`src/rtl/tone_pkg.sv`:
```
// ---- tone_pkg : note-to-period decode shared by the tone generator (rev 1.0) ----
`default_nettype none
package tone_pkg;

  localparam int PERIOD_W = 23;
  localparam int LEVEL_W  = 4;

  localparam logic [7:0] NOTE_MIN = 8'd12;
  localparam logic [7:0] NOTE_MAX = 8'd119;

  // Octave-0 periods in clk cycles; higher octaves are logical right shifts.
  localparam logic [PERIOD_W-1:0] BASE [12] = '{
    23'd6115610, 23'd5772367, 23'd5448389, 23'd5142594,
    23'd4853963, 23'd4580858, 23'd4325483, 23'd4081632,
    23'd3854398, 23'd3636363, 23'd3432458, 23'd3239437
  };

  typedef enum logic [0:0] {
    VOICE_IDLE = 1'b0,
    VOICE_RUN  = 1'b1
  } voice_state_e;

  function automatic logic [PERIOD_W-1:0] note_to_period(input logic [7:0] note);
    logic [7:0] n;
    logic [3:0] oct;
    logic [3:0] semi;
    if (note < NOTE_MIN || note > NOTE_MAX) begin
      return '0;
    end
    n    = note - NOTE_MIN;
    oct  = 4'(n / 8'd12);
    semi = 4'(n % 8'd12);
    return BASE[semi] >> oct;
  endfunction

endpackage
`default_nettype wire

```
`src/rtl/poly_tone_pwm_if.sv`:
```
// ---- poly_tone_pwm_if : note/level inputs and audio outputs of the tone generator (rev 1.0) ----
`default_nettype none
interface poly_tone_pwm_if #(
  parameter int NUM_VOICES = 4
);
  logic [NUM_VOICES*8-1:0] note;
  logic [NUM_VOICES*4-1:0] level;
  logic [NUM_VOICES-1:0]   voice_active;
  logic                    pwm_out;

  modport master (output note, output level, input voice_active, input pwm_out);
  modport slave  (input note, input level, output voice_active, output pwm_out);
endinterface
`default_nettype wire

```
`src/rtl/tone_voice.sv`:
```
// ---- tone_voice : one square-wave voice, period changes only at the wrap (rev 1.0) ----
`default_nettype none
module tone_voice
  import tone_pkg::*;
#(
  parameter int CNT_W = PERIOD_W
) (
  input  logic       clk,
  input  logic       rst_n,
  input  logic [7:0] note,
  output logic       wave,
  output logic       active
);

  voice_state_e     state_q, state_d;
  logic [CNT_W-1:0] pending_q, pending_d;
  logic [CNT_W-1:0] period_q, period_d;
  logic [CNT_W-1:0] cnt_q, cnt_d;
  logic             wave_q, wave_d;
  logic             active_q, active_d;

  always_comb begin
    pending_d = CNT_W'(note_to_period(note));
    state_d   = state_q;
    period_d  = period_q;
    cnt_d     = cnt_q;
    if (state_q == VOICE_IDLE) begin
      cnt_d    = '0;
      period_d = '0;
      if (pending_q != '0) begin
        state_d  = VOICE_RUN;
        period_d = pending_q;
      end
    end else if (cnt_q == period_q - CNT_W'(1)) begin
      // Only the wrap cycle looks at pending, keeping pitch changes phase-continuous.
      cnt_d = '0;
      if (pending_q == '0) begin
        state_d  = VOICE_IDLE;
        period_d = '0;
      end else begin
        period_d = pending_q;
      end
    end else begin
      cnt_d = cnt_q + CNT_W'(1);
    end
    active_d = (state_d == VOICE_RUN);
    wave_d   = active_d && (cnt_d < (period_d >> 1));
  end

  always_ff @(posedge clk or negedge rst_n) begin
    if (!rst_n) begin
      state_q   <= VOICE_IDLE;
      pending_q <= '0;
      period_q  <= '0;
      cnt_q     <= '0;
      wave_q    <= 1'b0;
      active_q  <= 1'b0;
    end else begin
      state_q   <= state_d;
      pending_q <= pending_d;
      period_q  <= period_d;
      cnt_q     <= cnt_d;
      wave_q    <= wave_d;
      active_q  <= active_d;
    end
  end

  assign wave   = wave_q;
  assign active = active_q;

endmodule
`default_nettype wire

```
`src/rtl/poly_tone_pwm.sv`:
```
// ---- poly_tone_pwm : polyphonic tone mixer with 1-bit sigma-delta output (rev 1.0) ----
`default_nettype none
module poly_tone_pwm
  import tone_pkg::*;
#(
  parameter int NUM_VOICES = 4,
  parameter int CNT_W      = 23
) (
  input  logic             clk,
  input  logic             rst_n,
  poly_tone_pwm_if.slave   bus
);

  localparam int FULL  = ((1 << LEVEL_W) - 1) * NUM_VOICES;
  localparam int MIX_W = $clog2(2 * FULL);
  localparam logic [MIX_W-1:0] FULL_C = MIX_W'(FULL);

  logic [NUM_VOICES-1:0] wave_w;
  logic [NUM_VOICES-1:0] active_w;

  generate
    for (genvar v = 0; v < NUM_VOICES; v++) begin : g_voice
      tone_voice #(
        .CNT_W (CNT_W)
      ) u_voice (
        .clk    (clk),
        .rst_n  (rst_n),
        .note   (bus.note[8*v +: 8]),
        .wave   (wave_w[v]),
        .active (active_w[v])
      );
    end
  endgenerate

  logic [MIX_W-1:0] mix_q, mix_d;
  logic [MIX_W-1:0] acc_q, acc_d;
  logic             pwm_q, pwm_d;
  logic [MIX_W-1:0] sum_w;

  // acc stays below FULL, so acc + mix < 2*FULL always fits MIX_W bits.
  always_comb begin
    mix_d = '0;
    for (int v = 0; v < NUM_VOICES; v++) begin
      if (wave_w[v]) begin
        mix_d = mix_d + MIX_W'(bus.level[LEVEL_W*v +: LEVEL_W]);
      end
    end
    sum_w = acc_q + mix_q;
    if (sum_w >= FULL_C) begin
      pwm_d = 1'b1;
      acc_d = sum_w - FULL_C;
    end else begin
      pwm_d = 1'b0;
      acc_d = sum_w;
    end
  end

  always_ff @(posedge clk or negedge rst_n) begin
    if (!rst_n) begin
      mix_q <= '0;
      acc_q <= '0;
      pwm_q <= 1'b0;
    end else begin
      mix_q <= mix_d;
      acc_q <= acc_d;
      pwm_q <= pwm_d;
    end
  end

  assign bus.voice_active = active_w;
  assign bus.pwm_out      = pwm_q;

endmodule
`default_nettype wire

```
`src/flat_wrapper.sv`:
```
// flat-port wrapper written by rule: the top's interface ports become plain ports
module poly_tone_pwm_flat import tone_pkg::*;
#(
  parameter int NUM_VOICES = 4,
  parameter int CNT_W      = 23
)
  (clk, rst_n, bus_note, bus_level, bus_voice_active, bus_pwm_out);
  poly_tone_pwm_if #(.NUM_VOICES(NUM_VOICES)) bus_i ();
  input  logic clk;
  input  logic rst_n;
  input wire logic [$bits(bus_i.note)-1:0] bus_note;
  input wire logic [$bits(bus_i.level)-1:0] bus_level;
  output wire logic [$bits(bus_i.voice_active)-1:0] bus_voice_active;
  output wire logic [$bits(bus_i.pwm_out)-1:0] bus_pwm_out;
  assign bus_i.note = bus_note;
  assign bus_i.level = bus_level;
  assign bus_voice_active = bus_i.voice_active;
  assign bus_pwm_out = bus_i.pwm_out;
  poly_tone_pwm #(.NUM_VOICES(NUM_VOICES), .CNT_W(CNT_W)) u_core (.clk(clk), .rst_n(rst_n), .bus(bus_i));
endmodule
```
`config.mk`:
```
export PLATFORM = ihp-sg13g2
export DESIGN_NAME = poly_tone_pwm_flat
export DESIGN_NICKNAME = d
export VERILOG_FILES = /design/src/rtl/tone_pkg.sv /design/src/rtl/poly_tone_pwm_if.sv /design/src/rtl/tone_voice.sv /design/src/rtl/poly_tone_pwm.sv /design/src/flat_wrapper.sv
export SDC_FILE = /design/constraint.sdc
export NUM_CORES = 1
export LEC_CHECK = 0
export BUFFER_PORTS_ARGS = -buffer_cell sg13g2_buf_4
export CAP_MARGIN = 20
export CORE_ASPECT_RATIO = 0.9
export CORE_MARGIN = 25
export CORE_UTILIZATION = 45
export DETAILED_ROUTE_END_ITERATION = 8
export SLEW_MARGIN = 20
export SYNTH_ARGS = -nofsm -noshare
export SYNTH_HDL_FRONTEND = slang
export SYNTH_HIERARCHICAL = 1
export SYNTH_SLANG_ARGS = --single-unit
```
`constraint.sdc`:
```
create_clock -name clk -period 4.6 [get_ports clk]
set_input_delay 0.69 -clock clk [delete_from_list [all_inputs] [get_ports clk]]
set_output_delay 0.69 -clock clk [all_outputs]
set_load 0.005 [all_outputs]
```
==> metrics.log, run 1 <==
[metrics] worst setup skew after layout: ~0.010 ns
[metrics] Routed Wire Length: between 100,000 and 150,000 µm
[metrics] combinational power share: about a third
[metrics] Worst Max-Slew Pin Slew: roughly 0.66 ns
[metrics] clock transition at the register clock pins on the worst setup and hold paths after CTS: roughly 0.02 ns
[metrics] headroom to the max-slew limit: 73.8%
[metrics] Die Footprint: 160,000 µm²
[metrics] top area cells in the synthesized netlist: sg13g2_dfrbpq_1 (27%), sg13g2_o21ai_1 (6.2%), sg13g2_nor2_1 (5.2%)
[metrics] quantity of gates resized following cts: 0
[metrics] ratio of total power to cell area: 192 nW/µm²
[metrics] max-fanout violation count: 0
[metrics] series of cell instances along the critical path: nor4_1 > buf_1 > nand4_1 > mux2_1 > a221oi_1 > nand4_1 > o21ai_1 > buf_1 > buf_1 > buf_1 > buf_1 > mux2_1
[metrics] Chip Width: around 420 µm
[metrics] number of buffer and inverter stages on the critical path: 5
[metrics] Crit Reg-Reg Startpoint: u_core/g_voice[3].u_voice/period_q[2]
[metrics] Post-CTS Hold Fix Bufs: 0
[metrics] cell with the largest stage delay on the worst path: sg13g2_o21ai_1
[metrics] CTS Root Buffer Type: sg13g2_buf_16
[metrics] Critical Path Stages: 12
[metrics] Setup Fix Bufs, Post-CTS: 0
[metrics] critical path peak fanout: 8
[metrics] clock share of power: 22.1%
[metrics] Worst Path Required: 4.76 ns
[metrics] Layout fillers: 7,443
[metrics] layout cell share with drive strength beyond 1: under 10%
[metrics] CP top delay family: buffers and inverters
[metrics] Synthesis Warnings: 8
[metrics] RSZ-0062 raised after global routing: false
[metrics] clock latency reported for the late side of the worst-skew pair: 0.28 ns
[metrics] via count of the first global-routing pass: 29,800
[metrics] endpoint of the most critical setup path: u_core/g_voice[3].u_voice/period_q[2]
[metrics] top-area cell type share of the netlist area: between 20% and 30%
[metrics] post-layout minimum cycle time: 3.13 ns
[metrics] TAP cells: 0
[metrics] global-route wire length before repair: between 150,000 and 200,000 µm
[metrics] critical path startpoint: u_core/g_voice[3].u_voice/period_q[2]
[metrics] most common cell type on the critical path: sg13g2_buf_1
[metrics] status: finished clean
[metrics] number of distinct library cell variants in the gate-level netlist after synthesis: a little over 40
[metrics] worst path arrival time: 3.29 ns
[metrics] final setup fails: 0
[metrics] switching share of power: about 31%
[metrics] die span in y: 382 µm
[metrics] Final Net Count: about 4,300
[metrics] Tcrit/Tclk final: about 70%
[metrics] final slew viol count: 0
[metrics] Hold Crit Class: flip-flop to flip-flop
[metrics] worst IR drop on VDD: 11.0 mV
[metrics] Net Switching: 3350 µW
[metrics] Detailed Place HPWL: a little under 90,000 µm
[metrics] global placement routability congestion: about 0.5
[metrics] total number of placement rows: 87
[metrics] #FFs+latches synth: around 300
[metrics] final hold vios: 0
[metrics] commonest cells after routing, fill and taps aside: sg13g2_buf_1 (427), sg13g2_nor2_1 (391), sg13g2_o21ai_1 (373)
[metrics] part of the total power dissipated in sequential elements: between 40% and 50%
[metrics] IO buf count: between 50 and 60
[metrics] Synth area leader: sg13g2_dfrbpq_1
[metrics] Cells after Synth: about 4,300
[metrics] synthesized area: 55,000 µm²
[metrics] number of antenna violations at the first check in global routing: 0
[metrics] mean cell area of the mapped netlist: around 13 µm²
[metrics] Initial Util: 45.4%
[metrics] first-pass detailed-route iteration total: 5
[metrics] maximum achievable frequency: ~320 MHz
[metrics] Wirelength per Cell: 25.8 µm
[metrics] most common cell after layout, fill and taps aside: sg13g2_buf_1
[metrics] FF+latch area: ~15,000 µm²
[metrics] total core area: about 120,000 µm²
[metrics] number of cells on the worst reg-to-reg path: 12
[metrics] clock tree from TritonCTS: done
[metrics] Post-Syn Nets: around 4,300
[metrics] total internal power: ~7400 µW
[metrics] all-layer global routing usage: 8.73%
[metrics] antenna-violating nets left: 0
[metrics] post-route DRC violation count: 0
[metrics] final global-route overflow total: 0
[metrics] type of element capturing the critical path: flip-flop
[metrics] leakage power: 4.29 µW
[metrics] Fin Setup TNS: 0 ns
[metrics] number of vias per cell: a little over 7
[metrics] Worst Hold Margin: between 0.2 and 0.3 ns
[metrics] pin count of the biggest net entering global routing: 9
[metrics] Layout area overhead: 1.96%
[metrics] FF-to-FF setup slack: around 1.5 ns
[metrics] top-level port count: 55
[metrics] delay contributed by the slowest stage of the critical path: between 0.3 and 0.4 ns
[metrics] multi-input logic area: approximately 34,000 µm²
[metrics] final antenna diode count: 0
[metrics] Clock Sinks: just under 300
[metrics] count of H-tree levels built during CTS: 3
[metrics] fraction of the yosys area taken by sequential cells: between 20% and 30%
[metrics] Detailed Route Iter0 Violations: roughly 2,000
[metrics] worst setup path category: flip-flop to flip-flop
[metrics] overall via count from detail_route: slightly above 30,000
[metrics] crit start category: flip-flop
[metrics] cts bufs inserted: between 40 and 50
[metrics] end of the worst register-to-register path: u_core/g_voice[3].u_voice/period_q[2]
[metrics] Clock Tree Buf Depth: 3
[metrics] number of max-capacitance violations reported: 0
flip-flops by register name (all words and copies together), names as in the netlist:
signal / count
u_core/acc_q: 7
u_core/g_voice.u_voice/active: 4
u_core/g_voice.u_voice/cnt_q: 92
u_core/g_voice.u_voice/period_q: 92
u_core/g_voice.u_voice/wave: 4
u_core/mix_q: 6
u_core/bus.pwm_out: 1
u_core/g_voice.u_voice/pending_q: 92
worst min path at each step:
stage | slack [ns] | startpoint | depth (start not counted) | to
final | 0.28 | u_core/g_voice[0].u_voice/pending_q[16] | 2 | u_core/g_voice[0].u_voice/period_q[16]
after global routing | 0.29 | u_core/g_voice[3].u_voice/pending_q[15] | 2 | u_core/g_voice[3].u_voice/period_q[15]
after CTS | 0.28 | u_core/g_voice[0].u_voice/pending_q[16] | 2 | u_core/g_voice[0].u_voice/period_q[16]
after detailed placement | 0.28 | u_core/g_voice[0].u_voice/pending_q[14] | 2 | u_core/g_voice[0].u_voice/period_q[14]
after global placement | 0.27 | u_core/g_voice[0].u_voice/pending_q[16] | 2 | u_core/g_voice[0].u_voice/period_q[16]
after floorplan | 0.26 | u_core/acc_q[0] | 1 | u_core/acc_q[0]
per-stage QoR:
stage	power, µW	cell area (µm²)	cells	worst slack (ns)	util, %
final	10800	56000	4299	1.47	46.3
after global routing	11400	56000	4299	1.19	46.3
after detailed placement	8370	53800	4249	1.36	44.5
after CTS	10800	56000	4299	1.45	46.3
after floorplan	7720	55000	4267	2.21	-
after global placement	8320	53800	4249	1.40	44.5
kinds of logic (layout without fill, tap and decap cells):
family / count (synthesis) / in the layout / share of synthesized area (%)
compound gates: 1005 / 1005 / 19.2
flops: 298 / 298 / 26.6
buf+inv: 644 / 676 / 10.7
simple gates: 1931 / 1931 / 32.3
mux: 146 / 146 / 4.82
xor+xnor: 243 / 243 / 6.42
routing by layer:
layer	GRT usage, %	vias to the layer above	wire length, µm	share of wire [%]
Metal5	0	-	182	0.16
Metal3	15.1	900	53500	48
Metal1	-	15400	-	-
Metal2	20.3	14000	52800	48
Metal4	0.0370	30	4330	3.9
power by group through the flow:
stage                     clock [µW]  combinational, µW  sequential [µW]
after floorplan                    0               3340             4380
after global placement             0               3650             4670
after detailed placement           0               3690             4680
after CTS                       2410               3710             4650
after global routing            2510               4150             4710
final                           2380               3750             4640
worst register-to-register path: stages, from the launching register on:
cell             delay [ns]
sg13g2_dfrbpq_1        0.24
sg13g2_nor4_1          0.35
sg13g2_buf_1           0.22
sg13g2_nand4_1         0.31
sg13g2_mux2_1          0.22
sg13g2_a221oi_1        0.11
sg13g2_nand4_1         0.20
sg13g2_o21ai_1         0.38
sg13g2_buf_1           0.26
sg13g2_buf_1           0.17
sg13g2_buf_1           0.18
sg13g2_buf_1           0.20
sg13g2_mux2_1          0.19
Yosys cell counts, drive strengths merged:
master,n
a21o,95
a21oi,260
a221oi,151
a22oi,126
and2,87
and3,32
and4,42
buf,500
dfrbpq,298
inv,144
mux2,146
nand2,339
nand2b,109
nand3,221
nand3b,48
nand4,114
nor2,417
nor2b,102
nor3,160
nor4,133
o21ai,373
or2,47
or3,52
or4,28
xnor2,163
xor2,80
area by class of cell:
class / count / area share (%)
sequential: 298 / 26.1
clock buffer: 50 / 4.05
timing repair buffer: 482 / 6.95
inverter: 144 / 1.40
multi-input combinational: 3325 / 61.5
No activity file was read; power rests on OpenSTA's default activity.
==> run 2: changes to the inputs <==
- clock period: 4.6 -> 3.26 ns (I/O delays scaled with it)
==> run 2 against run 1 <==
Compared with the run above:
- clock power increased by 40%
- global-route usage about the same
- cell count increased by 0.58%
- combinational power increased by 42%
- critical path depth unchanged
- fmax increased by 12%
- largest power group unchanged
- first-iteration DRC count decreased by 5.2%
- power increased by 41%
- non-clock buffer count increased by 25
- register-to-register slack got worse by 1.0 ns
- highest routed layer unchanged
- via count increased by 0.23%
==> metrics.log, run 2 (synthesis results as in run 1) <==
[metrics] status: finished clean (unchanged)
[metrics] via count of the first global-routing pass: 29,700 (was 29,800)
[metrics] final global-route overflow total: 0 (unchanged)
[metrics] headroom to the max-slew limit: 77.7% (was 73.8%)
[metrics] Layout area overhead: 2.40% (was 1.96%)
[metrics] final slew viol count: 0 (unchanged)
[metrics] IO buf count: 54 (unchanged)
[metrics] ratio of total power to cell area: 271 nW/µm² (was 192 nW/µm²)
[metrics] final hold vios: 0 (unchanged)
[metrics] Die Footprint: 160,000 µm² (unchanged)
[metrics] Chip Width: 418 µm (unchanged)
[metrics] clock latency reported for the late side of the worst-skew pair: 0.29 ns (was 0.28 ns)
[metrics] pre-CTS worst setup slack: 0.460 ns (was 1.36 ns)
[metrics] Metal2 Routed Length: 52,400 µm (was 52,800 µm)
[metrics] cts bufs inserted: 47 (unchanged)
[metrics] Fin Setup TNS: 0 ns (unchanged)
[metrics] TAP cells: 0 (unchanged)
[metrics] critical path peak fanout: 8 (unchanged)
[metrics] number of vias per cell: 7.02 (was 7.05)
[metrics] placed cell count: 4,274 (was 4,249)
[metrics] count of H-tree levels built during CTS: 3 (unchanged)
[metrics] first-pass detailed-route iteration total: 5 (unchanged)
[metrics] Routed Wire Length: 111,000 µm (about the same)
[metrics] all-layer global routing usage: 8.70% (was 8.73%)
[metrics] worst path arrival time: 2.95 ns (was 3.29 ns)
[metrics] largest registers: u_core/g_voice.u_voice/cnt_q x92, u_core/g_voice.u_voice/pending_q x92, u_core/g_voice.u_voice/period_q x92 (unchanged)
[metrics] die span in y: 382 µm (unchanged)
[metrics] placement-stage cell area: 54,000 µm² (was 53,800 µm²)
[metrics] number of antenna violations at the first check in global routing: 0 (unchanged)
[metrics] Detail Route Metal3 WL: 53,400 µm (was 53,500 µm)
[metrics] final setup margin: 0.471 ns (was 1.47 ns)
[metrics] type of element capturing the critical path: flip-flop (unchanged)
[metrics] final cell count without fillers: 4,324 (was 4,299)
[metrics] total core area: 121,000 µm² (unchanged)
[metrics] max-fanout violation count: 0 (unchanged)
[metrics] commonest cells after routing, fill and taps aside: sg13g2_buf_1 (429), sg13g2_nor2_1 (391), sg13g2_o21ai_1 (373) (was sg13g2_buf_1 (427), sg13g2_nor2_1 (391), sg13g2_o21ai_1 (373))
[metrics] Detailed Place HPWL: 87,400 µm (was 86,700 µm)
[metrics] most common cell after layout, fill and taps aside: sg13g2_buf_1 (unchanged)
[metrics] Worst Path Required: 3.42 ns (was 4.76 ns)
[metrics] total number of placement rows: 87 (unchanged)
[metrics] global placement routability congestion: 0.538 (was 0.512)
[metrics] Detailed Route Iter0 Violations: 1,858 (was 1,959)
[metrics] leakage power: 4.27 µW (was 4.29 µW)
[metrics] worst IR drop on VDD: 7.48 mV (was 11.0 mV)
[metrics] crit start category: flip-flop (unchanged)
[metrics] Post-CTS Hold Fix Bufs: 0 (unchanged)
[metrics] Layout fillers: 7,423 (was 7,443)
[metrics] global-route wire length before repair: 179,000 µm (was 180,000 µm)
[metrics] Initial Util: 45.4% (unchanged)
[metrics] clock transition at the register clock pins on the worst setup and hold paths after CTS: 0.03 ns (was 0.02 ns)
[metrics] Setup Fix Bufs, Post-CTS: 0 (unchanged)
[metrics] number of max-capacitance violations reported: 0 (unchanged)
[metrics] final setup fails: 0 (unchanged)
[metrics] layout cell share with drive strength beyond 1: 4.39% (was 3.88%)
[metrics] Clock Tree Buf Depth: 3 (unchanged)
[metrics] Wirelength per Cell: 25.7 µm (was 25.8 µm)
[metrics] Final Net Count: 4,373 (was 4,348)
[metrics] overall via count from detail_route: 30,400 (was 30,300)
[metrics] CTS Root Buffer Type: sg13g2_buf_16 (unchanged)
[metrics] top-level port count: 55 (unchanged)
[metrics] post-layout minimum cycle time: 2.79 ns (was 3.13 ns)
[metrics] maximum achievable frequency: 359 MHz (was 319 MHz)
[metrics] Worst Max-Slew Pin Slew: 0.560 ns (was 0.657 ns)
[metrics] area of all placed cells without fillers: 56,300 µm² (was 56,000 µm²)
[metrics] pin count of the biggest net entering global routing: 9 (unchanged)
[metrics] Clock Sinks: 298 (unchanged)
[metrics] Metal4 routed wirelength: 5120 µm (was 4330 µm)
[metrics] RSZ-0062 raised after global routing: false (unchanged)
[metrics] clock tree from TritonCTS: done (unchanged)
[metrics] worst setup path category: flip-flop to flip-flop (unchanged)
[metrics] worst setup skew after layout: 0.0237 ns (was 0.0103 ns)
[metrics] quantity of gates resized following cts: 0 (unchanged)
[metrics] antenna-violating nets left: 0 (unchanged)
[metrics] post-route DRC violation count: 0 (unchanged)
[metrics] Tcrit/Tclk final: 85.6% (was 68.1%)
[metrics] final antenna diode count: 0 (unchanged)
[metrics] Hold Crit Class: flip-flop to flip-flop (unchanged)
run 2: final timing paths:
check                      slack [ns]                                    start                                      to  depth (start not counted)
setup reg to reg                 0.47    u_core/g_voice[2].u_voice/period_q[2]      u_core/g_voice[2].u_voice/cnt_q[4]                         12
hold reg to reg                  0.28  u_core/g_voice[0].u_voice/pending_q[16]  u_core/g_voice[0].u_voice/period_q[16]                          2
min in group asynchronous        0.44                                    rst_n     u_core/g_voice[2].u_voice/cnt_q[10]                          1
max in group asynchronous        1.91                                    rst_n  u_core/g_voice[0].u_voice/period_q[20]                          5
setup / recovery                 0.47    u_core/g_voice[2].u_voice/period_q[2]      u_core/g_voice[2].u_voice/cnt_q[4]                         12
hold / removal                   0.28  u_core/g_voice[0].u_voice/pending_q[16]  u_core/g_voice[0].u_voice/period_q[16]                          2
run 2: metal layers:
layer / part of all wire [%] / global-route usage, %
Metal5: 0.10 / 0
Metal4: 4.6 / 0.116
Metal3: 48 / 15.1
Metal2: 47 / 20.0
run 2: layout make-up:
| class | count | area [µm²] | area share, % |
|---|---|---|---|
| Multi-Input combinational cell | 3325 | 34500 | 61.3 |
| Inverter | 144 | 786 | 1.40 |
| Clock buffer | 50 | 2270 | 4.03 |
| Timing Repair Buffer | 507 | 4130 | 7.34 |
| Sequential cell | 298 | 14600 | 25.9 |
run 2: worst max-delay path, cell delays in order, from the launching register on:
cell and delay (ns):
sg13g2_dfrbpq_1 0.22, sg13g2_or4_1 0.32, sg13g2_nor4_2 0.27, sg13g2_nand4_1 0.35, sg13g2_nor3_2 0.17, sg13g2_and2_2 0.16
sg13g2_xnor2_1 0.07, sg13g2_o21ai_1 0.10, sg13g2_a22oi_1 0.08, sg13g2_o21ai_1 0.28, sg13g2_buf_1 0.29, sg13g2_buf_1 0.28
sg13g2_nor2_1 0.08
run 2: power by group:
part	internal (µW)	total (µW)	switching, µW
Combinational	2290	5340	3050
Clock	2230	3330	1100
Sequential	5980	6550	569
Total	10500	15200	4720
run 2: stage by stage:
step	utilization [%]	hold WS [ns]	total power [µW]
after global routing	46.5	0.253	16100
after global placement	44.7	0.268	11800
after floorplan	-	0.259	10900
after CTS	46.5	0.274	15200
after detailed placement	44.7	0.271	11800
final	46.5	0.277	15200
==> run 3: changes to the inputs <==
==> constraint.sdc (replaced) <==
create_clock -name clk -period 3.26 [get_ports clk]
set_input_delay 0.652 -clock clk [delete_from_list [all_inputs] [get_ports clk]]
set_output_delay 0.652 -clock clk [all_outputs]
set_load 0.005 [all_outputs]
==> run 3 against run 2 <==
Compared with the run above:
- combinational power about the same
- clock power about the same
- wire length up 0.19%
- count of clock-buffer cells in the layout unchanged
- critical path type unchanged
- largest power group unchanged
- highest routed layer unchanged
==> metrics.log, run 3 (synthesis results as in run 1) <==
[metrics] status: finished clean (unchanged)
[metrics] Detailed Route Iter0 Violations: 1,808 (was 1,858)
[metrics] Routed Wire Length: 111,000 µm (about the same)
[metrics] number of vias per cell: 7.04 (was 7.02)
[metrics] ratio of total power to cell area: 269 nW/µm² (was 271 nW/µm²)
[metrics] RSZ-0062 raised after global routing: false (unchanged)
[metrics] TAP cells: 0 (unchanged)
[metrics] Worst Max-Slew Pin Slew: 0.637 ns (was 0.560 ns)
[metrics] delay contributed by the slowest stage of the critical path: 0.39 ns (was 0.35 ns)
[metrics] placed cell count: 4,313 (was 4,274)
[metrics] Crit Reg-Reg Startpoint: u_core/g_voice[2].u_voice/period_q[2] (unchanged)
[metrics] Final Net Count: 4,412 (was 4,373)
[metrics] final hold vios: 0 (unchanged)
[metrics] final cell count without fillers: 4,363 (was 4,324)
[metrics] total number of placement rows: 87 (unchanged)
[metrics] antenna-violating nets left: 0 (unchanged)
[metrics] global placement routability congestion: 0.519 (was 0.538)
[metrics] Hold Crit Start: u_core/acc_q[0] (was u_core/g_voice[0].u_voice/pending_q[16])
[metrics] top-level port count: 55 (unchanged)
[metrics] Layout fillers: 7,395 (was 7,423)
[metrics] commonest cells after routing, fill and taps aside: sg13g2_buf_1 (471), sg13g2_nor2_1 (391), sg13g2_o21ai_1 (373) (was sg13g2_buf_1 (429), sg13g2_nor2_1 (391), sg13g2_o21ai_1 (373))
[metrics] crit start category: flip-flop (unchanged)
[metrics] post-layout minimum cycle time: 2.76 ns (was 2.79 ns)
[metrics] via count of the first global-routing pass: 29,800 (was 29,700)
[metrics] number of max-capacitance violations reported: 0 (unchanged)
[metrics] Hold Crit Class: flip-flop to flip-flop (unchanged)
[metrics] Chip Width: 418 µm (unchanged)
[metrics] final antenna diode count: 0 (unchanged)
[metrics] worst setup skew after layout: 0.00653 ns (was 0.0237 ns)
[metrics] first-pass detailed-route iteration total: 5 (unchanged)
[metrics] type of element capturing the critical path: flip-flop (unchanged)
[metrics] critical path peak fanout: 8 (unchanged)
[metrics] post-route DRC violation count: 0 (unchanged)
[metrics] global-route wire length before repair: 180,000 µm (was 179,000 µm)
[metrics] Worst Path Required: 3.41 ns (was 3.42 ns)
[metrics] all-layer global routing usage: 8.74% (was 8.70%)
[metrics] series of cell instances along the critical path: or4_1 > nor4_2 > nand4_1 > nor3_2 > and2_2 > xnor2_1 > o21ai_1 > a22oi_1 > o21ai_1 > buf_2 > buf_1 > nor2_1 (was or4_1 > nor4_2 > nand4_1 > nor3_2 > and2_2 > xnor2_1 > o21ai_1 > a22oi_1 > o21ai_1 > buf_1 > buf_1 > nor2_1)
[metrics] max-fanout violation count: 0 (unchanged)
[metrics] worst IR drop on VDD: 4.89 mV (was 7.48 mV)
[metrics] cts bufs inserted: 47 (unchanged)
[metrics] final global-route overflow total: 0 (unchanged)
[metrics] maximum achievable frequency: 363 MHz (was 359 MHz)
[metrics] most common cell type on the critical path: sg13g2_o21ai_1
[metrics] overall via count from detail_route: 30,700 (was 30,400)
[metrics] Setup Fix Bufs, Post-CTS: 0 (unchanged)
[metrics] cell with the largest stage delay on the worst path: sg13g2_o21ai_1 (was sg13g2_nand4_1)
[metrics] headroom to the max-slew limit: 74.6% (was 77.7%)
[metrics] worst setup path category: flip-flop to flip-flop (unchanged)
[metrics] leakage power: 4.26 µW (was 4.27 µW)
[metrics] Fin Setup TNS: 0 ns (unchanged)
[metrics] clock latency reported for the late side of the worst-skew pair: 0.28 ns (was 0.29 ns)
[metrics] IO buf count: 54 (unchanged)
[metrics] final slew viol count: 0 (unchanged)
[metrics] CTS Root Buffer Type: sg13g2_buf_16 (unchanged)
[metrics] Post-CTS Hold Fix Bufs: 0 (unchanged)
[metrics] worst path arrival time: 2.90 ns (was 2.95 ns)
[metrics] quantity of gates resized following cts: 0 (unchanged)
[metrics] die span in y: 382 µm (unchanged)
[metrics] most common cell after layout, fill and taps aside: sg13g2_buf_1 (unchanged)
[metrics] layout cell share with drive strength beyond 1: 4.29% (was 4.39%)
[metrics] Die Footprint: 160,000 µm² (unchanged)
[metrics] Wirelength per Cell: 25.5 µm (was 25.7 µm)
[metrics] count of H-tree levels built during CTS: 3 (unchanged)
[metrics] Clock Sinks: 298 (unchanged)
[metrics] clock tree from TritonCTS: done (unchanged)
[metrics] Tcrit/Tclk final: 84.5% (was 85.6%)
[metrics] largest registers: u_core/g_voice.u_voice/cnt_q x92, u_core/g_voice.u_voice/pending_q x92, u_core/g_voice.u_voice/period_q x92 (unchanged)
[metrics] Detailed Place HPWL: 87,500 µm (was 87,400 µm)
[metrics] final setup fails: 0 (unchanged)
[metrics] pin count of the biggest net entering global routing: 9 (unchanged)
[metrics] Layout area overhead: 2.88% (was 2.40%)
[metrics] clock transition at the register clock pins on the worst setup and hold paths after CTS: 0.02 ns (was 0.03 ns)
[metrics] total core area: 121,000 µm² (unchanged)
[metrics] number of antenna violations at the first check in global routing: 0 (unchanged)
[metrics] Clock Tree Buf Depth: 3 (unchanged)
[metrics] Initial Util: 45.4% (unchanged)
[metrics] critical path startpoint: u_core/g_voice[2].u_voice/period_q[2] (unchanged)
## run 3: cell types whose count changed in the layout (fill, tap and decap cells not counted), sizes merged
| cell | previous run | this run |
|---|---|---|
| buf | 557 | 596 |
## run 3: worst max-delay path: cells and delay by family, from the launching register on
| kind | cells | cell delay [ns] |
|---|---|---|
| xor gates and xnor gates | 1 | 0.07 |
| and+or+nand+nor | 6 | 1.32 |
| DFF | 1 | 0.22 |
| AOI/OAI and AO/OA | 3 | 0.58 |
| buffers and inverters | 2 | 0.46 |
## run 3: layer usage
layer	global-route usage [%]	up-vias	wire [µm]
Metal1	-	15500	-
Metal2	20.3	14200	52700
Metal3	15.1	994	53700
Metal4	0.122	27	4740
Metal5	0	-	140
## run 3: through the flow
| step | util (%) | setup slack, ns | power [µW] | hold slack, ns | instance area (µm²) |
|---|---|---|---|---|---|
| 2_1_floorplan | - | 0.904 | 10900 | 0.259 | 55000 |
| 3_3_place_gp | 44.9 | 0.359 | 11800 | 0.271 | 54300 |
| 3_5_place_dp | 44.9 | 0.329 | 11800 | 0.276 | 54300 |
| 4_1_cts | 46.8 | 0.482 | 15200 | 0.276 | 56500 |
| 5_1_grt | 46.8 | 0.230 | 16100 | 0.290 | 56500 |
| 6_report | 46.8 | 0.504 | 15200 | 0.282 | 56500 |
## run 3: worst paths after layout
kind	end	slack, ns	depth (start not counted)
worst max-delay path	u_core/g_voice[2].u_voice/cnt_q[4]	0.50	12
worst min-delay path	u_core/acc_q[0]	0.28	1
worst max register to register	u_core/g_voice[2].u_voice/cnt_q[4]	0.50	12
worst min register to register	u_core/acc_q[0]	0.28	1
max in group asynchronous	u_core/g_voice[0].u_voice/cnt_q[9]	1.75	5
min in group asynchronous	u_core/g_voice[3].u_voice/cnt_q[19]	0.76	2
## run 3: area by class of cell
type | count | area [µm²] | share of cell area (%)
timing repair buffer | 546 | 4390 | 7.77
sequential | 298 | 14600 | 25.8
multi-input combinational | 3325 | 34500 | 61.0
inverter | 144 | 786 | 1.39
clock buffer | 50 | 2270 | 4.01
## run 3: report_power, final
part	internal, µW	switching [µW]
clock	2230	1090
sequential	5980	578
combinational	2300	3040
total	10500	4710
